--- src/rtl/file_loader.sv ---
// file_loader: moves DATA_W-bit captured words into byte-wide RAM as
// consecutive bytes starting at a programmable base address.
// Optional build macro FILE_LOADER_CHECKSUM_EN adds a checksum[7:0] output
// holding the modulo-256 sum of all bytes taken by the RAM since the last
// accepted start.
//
// state     | meaning
// ----------+------------------------------------------------------------
// IDLE      | waiting for start; transfer parameters latched on start
// WAIT_WORD | in_ready high, waiting for the next captured word
// EMIT      | presenting one byte per cycle to RAM, holding on ram_wait
// DONE      | one-cycle completion pulse, then back to IDLE
module file_loader #(
  parameter int DATA_W = 16,
  parameter int ADDR_W = 16,
  parameter int LEN_W  = 16
) (
  input  logic              clk,
  input  logic              RST,
  input  logic              start,
  input  logic [ADDR_W-1:0] ram_base,
  input  logic [LEN_W-1:0]  word_count,
  input  logic              big_endian,
  input  logic [DATA_W-1:0] in_data,
  input  logic              in_valid,
  output logic              in_ready,
  output logic              ram_write,
  output logic [ADDR_W-1:0] ram_addr,
  output logic [7:0]        ram_data,
  input  logic              ram_wait,
  output logic              busy,
  output logic              done
`ifdef FILE_LOADER_CHECKSUM_EN
  ,
  output logic [7:0]        checksum
`endif
);

  localparam int BYTES = DATA_W / 8;
  localparam int IDX_W = (BYTES > 1) ? $clog2(BYTES) : 1;
  localparam logic [IDX_W-1:0] LAST_IDX = IDX_W'(BYTES - 1);

  localparam logic [1:0] IDLE      = 2'd0;
  localparam logic [1:0] WAIT_WORD = 2'd1;
  localparam logic [1:0] EMIT      = 2'd2;
  localparam logic [1:0] DONE      = 2'd3;

  logic [1:0]        state;
  logic [ADDR_W-1:0] addrReg;
  logic [LEN_W-1:0]  wordsLeft;
  logic              modeBe;
  logic [DATA_W-1:0] wordReg;
  logic [IDX_W-1:0]  byteIdx;
  logic [IDX_W-1:0]  byteSel;
  logic [DATA_W-1:0] wordShifted;
  logic [7:0]        curByte;
  logic              startAccept;
  logic              byteAccept;

  // Pick the byte lane for the current position according to the latched byte order
  always_comb begin
    byteSel     = modeBe ? (LAST_IDX - byteIdx) : byteIdx;
    wordShifted = wordReg >> {byteSel, 3'b000};
    curByte     = wordShifted[7:0];
  end

  assign startAccept = (state == IDLE) && start;
  assign byteAccept  = (state == EMIT) && !ram_wait;

  // Outputs decode from registered state only; nothing here depends on an input
  assign in_ready  = (state == WAIT_WORD);
  assign ram_write = (state == EMIT);
  assign ram_addr  = addrReg;
  assign ram_data  = curByte;
  assign busy      = (state != IDLE);
  assign done      = (state == DONE);

  // Sequencer: latch parameters on start, capture words, walk bytes out to RAM
  always_ff @(posedge clk or posedge RST) begin
    if (RST) begin
      state     <= IDLE;
      addrReg   <= '0;
      wordsLeft <= '0;
      modeBe    <= 1'b0;
      wordReg   <= '0;
      byteIdx   <= '0;
    end else begin
      case (state)
        IDLE: begin
          if (start) begin
            addrReg   <= ram_base;
            wordsLeft <= word_count;
            modeBe    <= big_endian;
            state     <= (word_count == '0) ? DONE : WAIT_WORD;
          end
        end
        WAIT_WORD: begin
          if (in_valid) begin
            wordReg <= in_data;
            byteIdx <= '0;
            state   <= EMIT;
          end
        end
        EMIT: begin
          if (!ram_wait) begin
            addrReg <= addrReg + ADDR_W'(1);
            if (byteIdx == LAST_IDX) begin
              byteIdx   <= '0;
              // Saturating decrement; a zero count never reaches EMIT but stays safe
              wordsLeft <= (wordsLeft != '0) ? (wordsLeft - LEN_W'(1)) : '0;
              state     <= (wordsLeft <= LEN_W'(1)) ? DONE : WAIT_WORD;
            end else begin
              byteIdx <= byteIdx + IDX_W'(1);
            end
          end
        end
        DONE: begin
          state <= IDLE;
        end
        default: begin
          state <= IDLE;
        end
      endcase
    end
  end

`ifdef FILE_LOADER_CHECKSUM_EN
  logic [7:0] sumReg;

  // Running byte sum of accepted RAM writes, restarted on every accepted start
  always_ff @(posedge clk or posedge RST) begin
    if (RST) begin
      sumReg <= '0;
    end else if (startAccept) begin
      sumReg <= '0;
    end else if (byteAccept) begin
      sumReg <= sumReg + curByte;
    end
  end

  assign checksum = sumReg;
`endif

endmodule

--- config.mk ---
export PLATFORM = asap7
export DESIGN_NAME = file_loader
export DESIGN_NICKNAME = d
export VERILOG_FILES = /design/src/rtl/file_loader.sv
export SDC_FILE = /design/constraint.sdc
export NUM_CORES = 1
export LEC_CHECK = 0
export ABC_AREA = 1
export BUFFER_PORTS_ARGS = -buffer_cell BUFx3_ASAP7_75t_R
export CORE_ASPECT_RATIO = 0.8
export CORE_MARGIN = 3
export CORE_UTILIZATION = 28
export CORNER = TC
export CTS_CLUSTER_SIZE = 28
export DETAILED_ROUTE_END_ITERATION = 7
export PLACE_DENSITY = 0.45
export SLEW_MARGIN = 20
export SYNTH_ARGS = -nofsm -noshare
export SYNTH_HDL_FRONTEND = slang
export SYNTH_SLANG_ARGS = --single-unit
--- constraint.sdc ---
# times in ps, capacitances in fF
create_clock -name clk -period 370 [get_ports clk]
set_input_delay 74 -clock clk [delete_from_list [all_inputs] [get_ports clk]]
set_output_delay 74 -clock clk [all_outputs]
set_load 0.5 [all_outputs]
Yosys cells after proc, flatten, opt, wreduce, memory -nomap -nowiden
Cells that the tools add are included.
{"block": "totals", "inputBits": 54, "ff_bits": 52}
{"block": "classes", "n_lt_le_gt_ge": 1, "n_mux": 20, "n_eq_ne": 7, "addsub": 4, "n_reduce_logical": 12, "shift": 1}
{"op": "two-way mux 16 bit", "n": 6}
{"op": "one-hot mux 16 bit (2 select lines)", "n": 2}
{"op": "adder 16 x 1 -> 16 bit, second input constant", "n": 1}
{"op": "less-or-equal comparator 16 x 1 -> 1 bit, second input constant", "n": 1}
{"op": "logical NOT 16 bit", "n": 1}
{"op": "nonzero test 16 bit", "n": 1}
{"op": ">> shifter 16 x 4 -> 8 bit", "n": 1}
{"op": "subtractor 16 x 1 -> 16 bit, second input constant", "n": 1}
{"op": "two-way mux 2 bit", "n": 6}
{"op": "one-hot mux 2 bit (4 select lines)", "n": 1}
{"op": "AND reduction 4 bit", "n": 2}
{"op": "inequality test 2 bit, second input constant", "n": 3}
{"op": "AND reduction 3 bit", "n": 2}
{"op": "nonzero test 2 bit", "n": 3}
{"op": "equality test 2 bit, second input constant", "n": 2}
{"op": "two-way mux 1 bit", "n": 4}
{"op": "AND reduction 2 bit", "n": 2}
{"op": "equality test 2 x 1 -> 1 bit, second input constant", "n": 1}
{"op": "logical NOT 2 bit", "n": 1}
{"op": "inequality test 2 x 1 -> 1 bit, second input constant", "n": 1}
{"op": "one-hot mux 1 bit (2 select lines)", "n": 1}
{"op": "adder 1 bit, second input constant", "n": 1}
{"op": "subtractor 1 bit, first input constant", "n": 1}

Depth between registers and ports, before layout
Gate-level depths: netlist (run 1).
{"block": "depth", "word_depth": 5, "mapped_depth": 8}

Worst setup path before layout (run 1)
Ideal clock, no wire load.
{"block": "synth_timing", "path_kind": "register -> register", "startpoint": "register state[0]", "endpoint": "register wordsLeft[5]", "required_ps": 347.2, "stages_incl_launch_ff": 9, "path_slack_ps": 82.9, "t_arrival_ps": 264.3, "period_less_slack_ps": 287.1, "path_cell_list": "DFFASRHQNx1 -> INVx2 -> NOR2x1 -> BUFx3 -> NAND2x1 -> NAND2x2 -> BUFx3 -> AND2x2 -> AOI21x1"}
{"block": "synth_between", "elab_chain_cells": 3, "elab_cells_between_ends": 8, "cone_classes": "4 x eq/ne; 1 x mux; 3 x reduce/logical"}
{"element": "from (decl)", "line": "48", "source": "logic [1:0] state;"}
{"element": "from (signal assigned)", "line": "94", "source": "state <= (word_count == '0) ? DONE : WAIT_WORD;"}
{"element": "from (signal assigned)", "line": "111", "source": "state <= (wordsLeft <= LEN_W'(1)) ? DONE : WAIT_WORD;"}
{"element": "equality test 2 bit / logical NOT 2 bit (equally long branches)", "line": "88", "source": "case (state)"}
{"element": "inequality test 2 x 1 -> 1 bit (no line), or another cell as far along"}
{"element": "AND reduction 4 bit (no line)"}
{"element": "to (signal assigned)", "line": "92", "source": "wordsLeft <= word_count;"}
{"element": "to (signal assigned)", "line": "110", "source": "wordsLeft <= (wordsLeft != '0) ? (wordsLeft - LEN_W'(1)) : '0;"}
{"element": "to (decl)", "line": "50", "source": "logic [LEN_W-1:0] wordsLeft;"}
Several ways; a longest one is shown, not always the timed one.
A chain may end at the register's enable or synchronous reset.

Final worst setup path (run 1)
{"block": "layout_timing", "startpoint": "register state[1]", "endpoint": "output port ram_write"}
{"block": "layout_between", "elab_chain_cells": 1}
{"element": "equality test 2 bit", "line": "72", "source": "assign ram_write = (state == EMIT);"}
{"element": "to (decl)", "line": "27", "source": "output logic ram_write,"}
No other way between the ends.

==> flow_summary_export.csv, run 1 <==
group,metric,value,unit
setup_path,reg2reg_to,"ram_addr[3]",
placed_design,place_ws,27.7,ps
cts,cts_tree,"built",
die,die_h,18.3,um
synthesis,syn_area,52.6,um^2
detailed_routing,vias_per_cell,6.12,
cts,cts_hold_buf,0,
synthesis,ys_top_cells_by_area,"DFFASRHQNx1 (37%), NOR2x1 (11%), AOI21x1 (8.9%)",
pwr,netSwitchingFraction,45.4,%
sta,hold_violations,0,
detailed_routing,first_iter_violations,75,
sta,setup_viol,0,
cts,cts_setup_buffers,0,
cts,cts.sinks,52,
synthesis,syn_avg_cell_area,0.128,um^2
cts,clk_latency,63,ps
detailed_routing,wl_per_cell,2.17,um
synthesis,synth_top_area_share,37.5,%
sta,min_period_over_period,94.3,%
detailed_routing,drt_wl_total,1.38,mm
detailed_routing,drc_errors,0,
cells_and_area,stdcell_area,65.7,um^2
outcome,status,"completed",
pwr,seqPwrFrac,31.7,%
die,initial_utilization,29.0,%
global_route,grt_start_max_net_pins,53,
cts,cts-htree-levels,2,
setup_path,critical_path_required,296,ps
setup_path,cp-start-kind,"register",
run,maxCapViolCount,0,
placed_design,dpl_cell_area,64.0,um^2
cells_and_area,drive_above_1_share,29.0,%
cts,clkTransAtPathRegs,34,ps
pwr,clkPwrFrac,7.7,%
pwr,powerDensity,18500,nW/um^2
die,num_io_pins,82,
cts,cts_root_buffer,"BUFx4",
die,dieWidth,21.3,um
global_route,grt_use_total,4.24,%
setup_path,worstSetupEndpointType,"output port",
setup_path,path_max_fanout,15,
global_route,grt_pass1_vias,3672,
placed_design,io_buffers,81,
setup_path,regToRegStartpoint,"state[1]",
die,dieArea,389,um^2
sta,skew,5.42,ps
sta,timing.hold.ws,14.5,ps
pwr,p_int,662,uW
synthesis,yosys_warnings,1,
sta,fin_tns_setup,0,ps
global_route,grt_first_pass_wirelength,2.09,mm
synthesis,ys_seq_area_share,37.5,%
setup_path,r2r_cells,7,
hold_path,hold_path.class,"in -> async",
cts,cts_resized,0,
sta,rsz0062_at_grt,"no",
sta,worst_slack,21.2,ps
synthesis,ys_types,28,
sta,final_max_slew_viol_count,0,
detailed_routing,drt_first_pass_iters,4,
global_route,grt.overflow.total,0,
cells_and_area,nets,601,
synthesis,netlist_instances,412,
sta,fmax,2870,MHz
placed_design,dpl.hpwl,1.12,mm
placed_design,place_congestion,0.542,
cells_and_area,n_antenna_cell,0,
cts,cts_buffer_depth,2,
setup_path,rrSetupSlack,30,ps
cts,numCtsBuffers,5,
cells_and_area,area_growth,24.8,%
pwr,p_switching,550,uW
sta,final.min_clock_period,349,ps
pwr,pwr-share-comb,60.5,%
sta,relSlewSlack,66.3,%
setup_path,crit_arrival,275,ps
synthesis,synth.largest_area_cell,"DFFASRHQNx1",
detailed_routing,dr_total_vias,3892,
die,design.core.area,182,um^2
synthesis,ys_ff_latch,52,
setup_path,worstSetupPathType,"reg -> out",
sta,tightest_slew,108,ps
pwr,irDropWorstVdd,0.00353,V
detailed_routing,drtAntennaViolNets,0,
die,row_count,44,
pwr,cellLeakagePower,43.9,nW
-- worst max-delay path by stage --
stage,from,to,slack (ps),cells past startpoint
global placement,state[1],ram_addr[10],32,7
floorplan,state[0],wordsLeft[5],83,8
finish,state[1],ram_write,21,3
detailed placement,state[1],ram_addr[10],28,7
global route,state[1],ram_write,6,3
CTS,state[1],ram_write,3,3
-- critical path: stages, from the launching register on --
cell	delay [ps]
DFFASRHQNx1	93
NOR2x2	41
BUFx3	45
BUFx3	28
-- registers in the layout, indices dropped and copies added, names as in the netlist --
register   cells
wordReg       16
modeBe         1
byteIdx        1
ram_addr      16
state          2
wordsLeft     16
-- routing by layer --
layer	global-route usage (%)	vias up	wire, um	share of wire [%]
M6	0	0	0	0
M4	1.83	51	105	7.6
M3	7.14	154	582	42
M2	10.2	2149	615	45
M1	-	1538	-	-
M5	1.65	0	74	5.4
M7	0	-	0	0
-- cell usage in the layout (no fill, tap or decap), types with 14 or more instances in the layout --
cell type / n
TIEHIx1: 52
NOR2x1: 63
OAI21x1: 28
NAND2x1: 44
OA21x2: 14
BUFx3: 91
AO21x1: 36
INVx1: 46
AOI21x1: 40
AND2x2: 26
DFFASRHQNx1: 52
-- cell usage after synthesis, drive strengths merged --
| library cell | count |
|---|---|
| NAND2 | 48 |
| OR3 | 4 |
| AND2 | 26 |
| BUF | 16 |
| AO22 | 2 |
| XOR2 | 5 |
| NOR3 | 3 |
| OAI21 | 28 |
| AOI21 | 40 |
| NOR2 | 65 |
| OA21 | 14 |
| AND4 | 1 |
| NAND3 | 4 |
| DFFASRHQN | 52 |
| TIEHI | 1 |
| AO21 | 36 |
| AND3 | 11 |
| OR4 | 1 |
| AOI22 | 3 |
| INV | 52 |
-- cells by family after synthesis --
family          after synthesis  synth area share (%)
flops                        52                  37.5
compound gates              123                  25.1
simple gates                163                  28.7
buf+inv                      68                  7.10
xor+xnor                      5                  1.52
other cells                   1                0.0831
-- area by class of cell --
| class | instances | area [um^2] |
|---|---|---|
| Clock buffer | 5 | 0.510 |
| Sequential cell | 52 | 19.7 |
| Tap cell | 88 | 2.57 |
| Timing Repair Buffer | 93 | 8.51 |
| Tie cell | 52 | 2.27 |
| Clock inverter | 3 | 0.525 |
| Fill cell | 915 | 116 |
| Multi-Input combinational cell | 291 | 29.2 |
| Inverter | 52 | 2.38 |
-- power groups by stage --
stage	registers, mW	logic, mW	clock network (mW)
after CTS	0.386	0.745	0.0975
after floorplan	0.383	0.577	0
after detailed placement	0.391	0.743	0
after global routing	0.393	0.784	0.102
after global placement	0.392	0.740	0
final	0.385	0.734	0.0934
-- metrics by stage --
| step | power [mW] | std cells | util, % |
|---|---|---|---|
| 2_1_floorplan | 0.960 | 463 | - |
| 3_3_place_gp | 1.13 | 626 | 35.3 |
| 3_5_place_dp | 1.13 | 626 | 35.3 |
| 4_1_cts | 1.23 | 634 | 35.8 |
| 5_1_grt | 1.28 | 636 | 36.2 |
| 6_report | 1.21 | 636 | 36.2 |
(Power assumes the default switching activity.)
==> run 2: changes to the inputs <==
Settings changed: ABC_AREA 1 to default, CTS_CLUSTER_DIAMETER from default to 40.
==> flow_summary_export.csv, run 2 <==
group,metric,value,unit
outcome,status,"completed",
synthesis,syn_avg_cell_area,0.136,um^2
cts,cts_root_buffer,"BUFx4",
setup_path,worstSetupPathType,"reg -> out",
detailed_routing,first_iter_violations,92,
sta,final.min_clock_period,348,ps
setup_path,path_max_fanout,22,
cells_and_area,final_common_cell,"BUFx3",
placed_design,io_buffers,81,
cells_and_area,seq_area,19.7,um^2
detailed_routing,vias_per_cell,6.95,
cts,numCtsBuffers,5,
cts,clkTransAtPathRegs,29,ps
cells_and_area,drive_above_1_share,33.8,%
sta,fin_tns_setup,0,ps
detailed_routing,dr_total_vias,3900,
detailed_routing,maxUsedRoutingLayer,"M5",
detailed_routing,routed-wl-m4,163,um
cells_and_area,nets,531,
synthesis,netlist_instances,351,
synthesis,ys_ff_latch,52,
placed_design,dpl_cell_area,58.5,um^2
cells_and_area,area_growth,24.1,%
detailed_routing,m3_length,540,um
die,dieWidth,20.6,um
pwr,finalPower,1.05,mW
hold_path,hold_path.class,"in -> reg",
synthesis,synth_flop_cell,"DFFASRHQNx1",
cells_and_area,stdcell_area,59.2,um^2
detailed_routing,wl_per_cell,2.45,um
synthesis,synth.most_common_cell,"DFFASRHQNx1",
global_route,grt_pass1_vias,3545,
synthesis,ys_top_cells_by_area,"DFFASRHQNx1 (41%), OA21x2 (7.5%), AO21x1 (7.3%)",
cells_and_area,multi_input_area,24.4,um^2
sta,tightest_slew,123,ps
synthesis,ys_types,35,
placed_design,dp_cells,554,
detailed_routing,drt_wl_total,1.38,mm
detailed_routing,drc_errors,0,
cts,cts_tree,"built",
sta,skew,3.72,ps
global_route,grt_start_max_net_pins,46,
pwr,irDropWorstVdd,0.00344,V
synthesis,synth.top_cells.by_count,"DFFASRHQNx1 (52), AO21x1 (40), INVx1 (36)",
cts,cts_hold_buf,0,
sta,setup_viol,0,
cts,cts.sinks,52,
synthesis,synth.largest_area_cell,"DFFASRHQNx1",
placed_design,dpl.hpwl,1.06,mm
die,design.core.area,165,um^2
cells_and_area,n_antenna_cell,0,
die,row_count,42,
detailed_routing,drt-m2-wl,551,um
synthesis,async_flop_share,100,%
detailed_routing,drtAntennaViolNets,0,
global_route,grt.overflow.total,0,
sta,relSlewSlack,61.5,%
synthesis,synth_top_area_share,41.3,%
synthesis,yosys_warnings,1,
sta,fmax,2880,MHz
cts,cts_setup_buffers,0,
die,dieArea,364,um^2
placed_design,place_congestion,0.520,
cells_and_area,most-common-layout-cells,"BUFx3 (86), DFFASRHQNx1 (52), TIEHIx1 (52), AO21x1 (40)",
setup_path,critical_path_required,296,ps
setup_path,crit_arrival,274,ps
sta,hold_violations,0,
cts,clk_latency,60,ps
sta,rsz0062_at_grt,"no",
sta,min_period_over_period,94.0,%
synthesis,syn_area,47.7,um^2
global_route,grt_first_pass_wirelength,2.04,mm
die,initial_utilization,29.0,%
global_route,grt_use_total,4.44,%
setup_path,cp-start-kind,"register",
setup_path,worstSetupEndpointType,"output port",
cells_and_area,final_cell_count_no_fill,561,
synthesis,ys_seq_area_share,41.3,%
detailed_routing,drt_first_pass_iters,4,
cells_and_area,nFillCells,821,
die,die_h,17.7,um
run,maxCapViolCount,0,
pwr,powerDensity,17700,nW/um^2
sta,final_max_slew_viol_count,0,
pwr,cellLeakagePower,40.5,nW
cts,cts-htree-levels,2,
cts,cts_resized,0,
die,num_io_pins,82,
cts,cts_buffer_depth,2,
run 2: cell types whose count changed after synthesis, moves of 11 or more:
cell,before,now
AND2x2,26,14
AOI21x1,40,17
OAI21x1,28,11
AO32x1,0,15
INVx1,47,36
NAND2x1,44,24
NOR2x1,64,11
OA21x2,14,35
run 2: area by class of cell:
type                       count  share of cell area, %
tie                           52                   3.84
tap                           84                   4.13
inverter                      39                   2.98
timing repair buffer          88                   13.2
sequential                    52                   33.3
clock buffer                   7                   1.33
multi-input combinational    239                   41.3
run 2: per-stage QoR:
step	setup slack [ps]	utilization, %	hold slack [ps]
2_1_floorplan	83.9	-	58.1
3_3_place_gp	57.6	35.5	61.0
3_5_place_dp	55.3	35.5	61.2
4_1_cts	18.4	36.0	25.5
5_1_grt	3.30	36.0	25.0
6_report	22.3	36.0	28.5
run 2: path summary, 6_finish.rpt:
path | slack (ps) | startpoint | end | depth (start not counted)
setup / recovery | 22 | state[1] | ram_write | 4
hold / removal | 29 | ram_base[11] | ram_addr[11] | 3
setup reg to reg | 52 | ram_addr[0] | ram_addr[15] | 5
hold reg to reg | 61 | ram_addr[6] | ram_addr[6] | 1
max in group asynchronous | 250 | RST | ram_addr[0] | 3
min in group asynchronous | 31 | RST | wordReg[7] | 2
run 2: cells by family after synthesis:
family	Yosys count	share of synthesized area [%]
XOR/XNOR	2	0.672
AO/OA/AOI/OAI	139	31.3
AND/OR/NAND/NOR	98	19.2
other	1	0.0917
buffers and inverters	59	7.39
flip-flops	52	41.3
run 2: worst max-delay path, stage by stage, from the launching register on:
cell and delay (ps):
DFFASRHQNx1 64, INVx1 44, NAND2x2 20, INVx2 46
BUFx3 33
run 2: metal layers:
layer | global-route usage [%] | up-vias
M7 | 0 | -
M5 | 2.68 | 0
M3 | 6.95 | 233
M1 | - | 1453
M6 | 0 | 0
M4 | 2.40 | 63
M2 | 10.0 | 2151
run 2: power breakdown:
part | leakage, nW | total, mW | switching [mW] | internal (mW)
Sequential | 9.29 | 0.377 | 0.0910 | 0.286
Clock | 0.972 | 0.0915 | 0.0529 | 0.0387
Combinational | 30.2 | 0.581 | 0.282 | 0.299
==> run 3: changes to the inputs <==
Settings changed: RECOVER_POWER from default to 25.
==> flow_summary_export.csv, run 3 (same netlist as run 2, synthesis figures left out) <==
group,metric,value,unit
pwr,pwr-share-comb,55.3,%
pwr,cellLeakagePower,40.3,nW
cells_and_area,seq_area,19.7,um^2
detailed_routing,vias_per_cell,6.97,
cells_and_area,n_antenna_cell,0,
sta,min_period_over_period,94.3,%
die,row_count,42,
detailed_routing,first_iter_violations,86,
setup_path,worstSetupPathType,"reg -> out",
cts,cts.sinks,52,
run,maxCapViolCount,0,
pwr,finalPower,1.05,mW
pwr,clkPwrFrac,8.7,%
placed_design,io_buffers,81,
die,dieWidth,20.6,um
hold_path,hold_path.class,"in -> reg",
die,die_h,17.7,um
detailed_routing,drt_first_pass_iters,4,
cells_and_area,nFillCells,823,
sta,final.min_clock_period,349,ps
cts,cts_resized,0,
detailed_routing,drtAntennaViolNets,0,
sta,fmax,2870,MHz
sta,skew,3.74,ps
detailed_routing,drt_wl_total,1.38,mm
cells_and_area,multi_input_area,24.4,um^2
cells_and_area,area_growth,23.9,%
pwr,powerDensity,17700,nW/um^2
cts,clk_latency,60,ps
cts,cts_buffer_depth,2,
sta,hold_violations,0,
sta,rsz0062_at_grt,"no",
sta,fin_tns_setup,0,ps
cells_and_area,most-common-layout-cells,"BUFx3 (85), DFFASRHQNx1 (52), TIEHIx1 (52), AO21x1 (40), INVx1 (36)",
global_route,grt_pass1_vias,3545,
setup_path,regToRegStartpoint,"ram_addr[0]",
cts,clkTransAtPathRegs,29,ps
global_route,grt_first_pass_wirelength,2.04,mm
sta,final_max_slew_viol_count,0,
cts,cts-htree-levels,2,
global_route,grt_use_total,4.44,%
detailed_routing,dr_total_vias,3909,
setup_path,cp-start-kind,"register",
cells_and_area,nets,531,
sta,setup_viol,0,
pwr,netSwitchingFraction,40.6,%
pwr,irDropWorstVdd,0.00344,V
placed_design,dpl.hpwl,1.06,mm
setup_path,critical_path_required,296,ps
setup_path,crit_arrival,275,ps
placed_design,place_congestion,0.520,
cells_and_area,final_common_cell,"BUFx3",
die,dieArea,364,um^2
sta,relSlewSlack,27.6,%
detailed_routing,wl_per_cell,2.46,um
cts,cts_tree,"built",
hold_path,hp-start,"ram_base[11]",
setup_path,startpoint,"state[1]",
setup_path,cp_cell_sequence,"INVx1, NAND2x2, INVx2, BUFx3",
die,design.core.area,165,um^2
cts,cts_hold_buf,0,
pwr,p_int,623,uW
pwr,seqPwrFrac,35.9,%
die,num_io_pins,82,
setup_path,worstSetupEndpointType,"output port",
pwr,p_switching,425,uW
die,initial_utilization,29.0,%
global_route,grt.overflow.total,0,
setup_path,max_stage_delay,64,ps
outcome,status,"completed",
global_route,grt_start_max_net_pins,46,
cts,cts_setup_buffers,0,
cts,cts_root_buffer,"BUFx4",
setup_path,cpMaxStageDelayCell,"DFFASRHQNx1",
setup_path,path_max_fanout,22,
cells_and_area,drive_above_1_share,33.5,%
cts,numCtsBuffers,5,
detailed_routing,drc_errors,0,
sta,timing.hold.ws,28.5,ps
sta,tightest_slew,232,ps
-- run 3: cell types whose count changed in the layout (fill, tap and decap cells not counted) --
cell    delta
BUFx2      +2
BUFx6f     -1
BUFx3      -1
INVx2      -1
INVx1      +1
-- run 3: final cells by class --
| cell class | instances | share of cell area (%) |
|---|---|---|
| timing repair buffer | 88 | 13.1 |
| tie | 52 | 3.85 |
| sequential | 52 | 33.3 |
| multi-input combinational | 239 | 41.3 |
| tap | 84 | 4.14 |
| inverter | 39 | 2.96 |
| clock buffer | 7 | 1.33 |
-- run 3: layer usage --
layer / track usage [%] / vias up / wire (um)
M4: 2.40 / 65 / 162
M6: 0 / 0 / 0
M5: 2.68 / 0 / 121
M2: 10.0 / 2151 / 554
M1: - / 1453 / -
M3: 6.95 / 240 / 540
M7: 0 / - / 0
-- run 3: worst paths after layout --
kind | endpoint | slack [ps] | cells after the start
max reg2reg | ram_addr[15] | 51 | 5
max | ram_write | 21 | 4
min | ram_addr[11] | 28 | 3
min reg2reg | ram_addr[6] | 61 | 1
max in group asynchronous | wordsLeft[10] | 156 | 3
min in group asynchronous | wordReg[7] | 67 | 2
-- run 3: power by group through the flow --
| stage | Sequential [mW] | Combinational, mW | Clock [mW] |
|---|---|---|---|
| global placement | 0.382 | 0.589 | 0 |
| floorplan | 0.367 | 0.453 | 0 |
| finish | 0.377 | 0.580 | 0.0915 |
| detailed placement | 0.382 | 0.589 | 0 |
| global route | 0.385 | 0.618 | 0.0995 |
| CTS | 0.377 | 0.591 | 0.0947 |
-- run 3: critical path: cells and delay by family, from the launching register on --
family / cells / cell delay [ps]
and+or+nand+nor: 1 / 20
DFF: 1 / 64
buffers and inverters: 3 / 124
-- run 3: per-stage QoR --
stage	util (%)	instances	cell area, um^2	setup WS (ps)
final	35.9	561	59.1	21.2
after global routing	35.9	561	59.1	3.30
after CTS	36.0	561	59.2	18.4
after detailed placement	35.5	554	58.5	55.3
after global placement	35.5	554	58.5	57.6
after floorplan	-	402	50.0	83.9
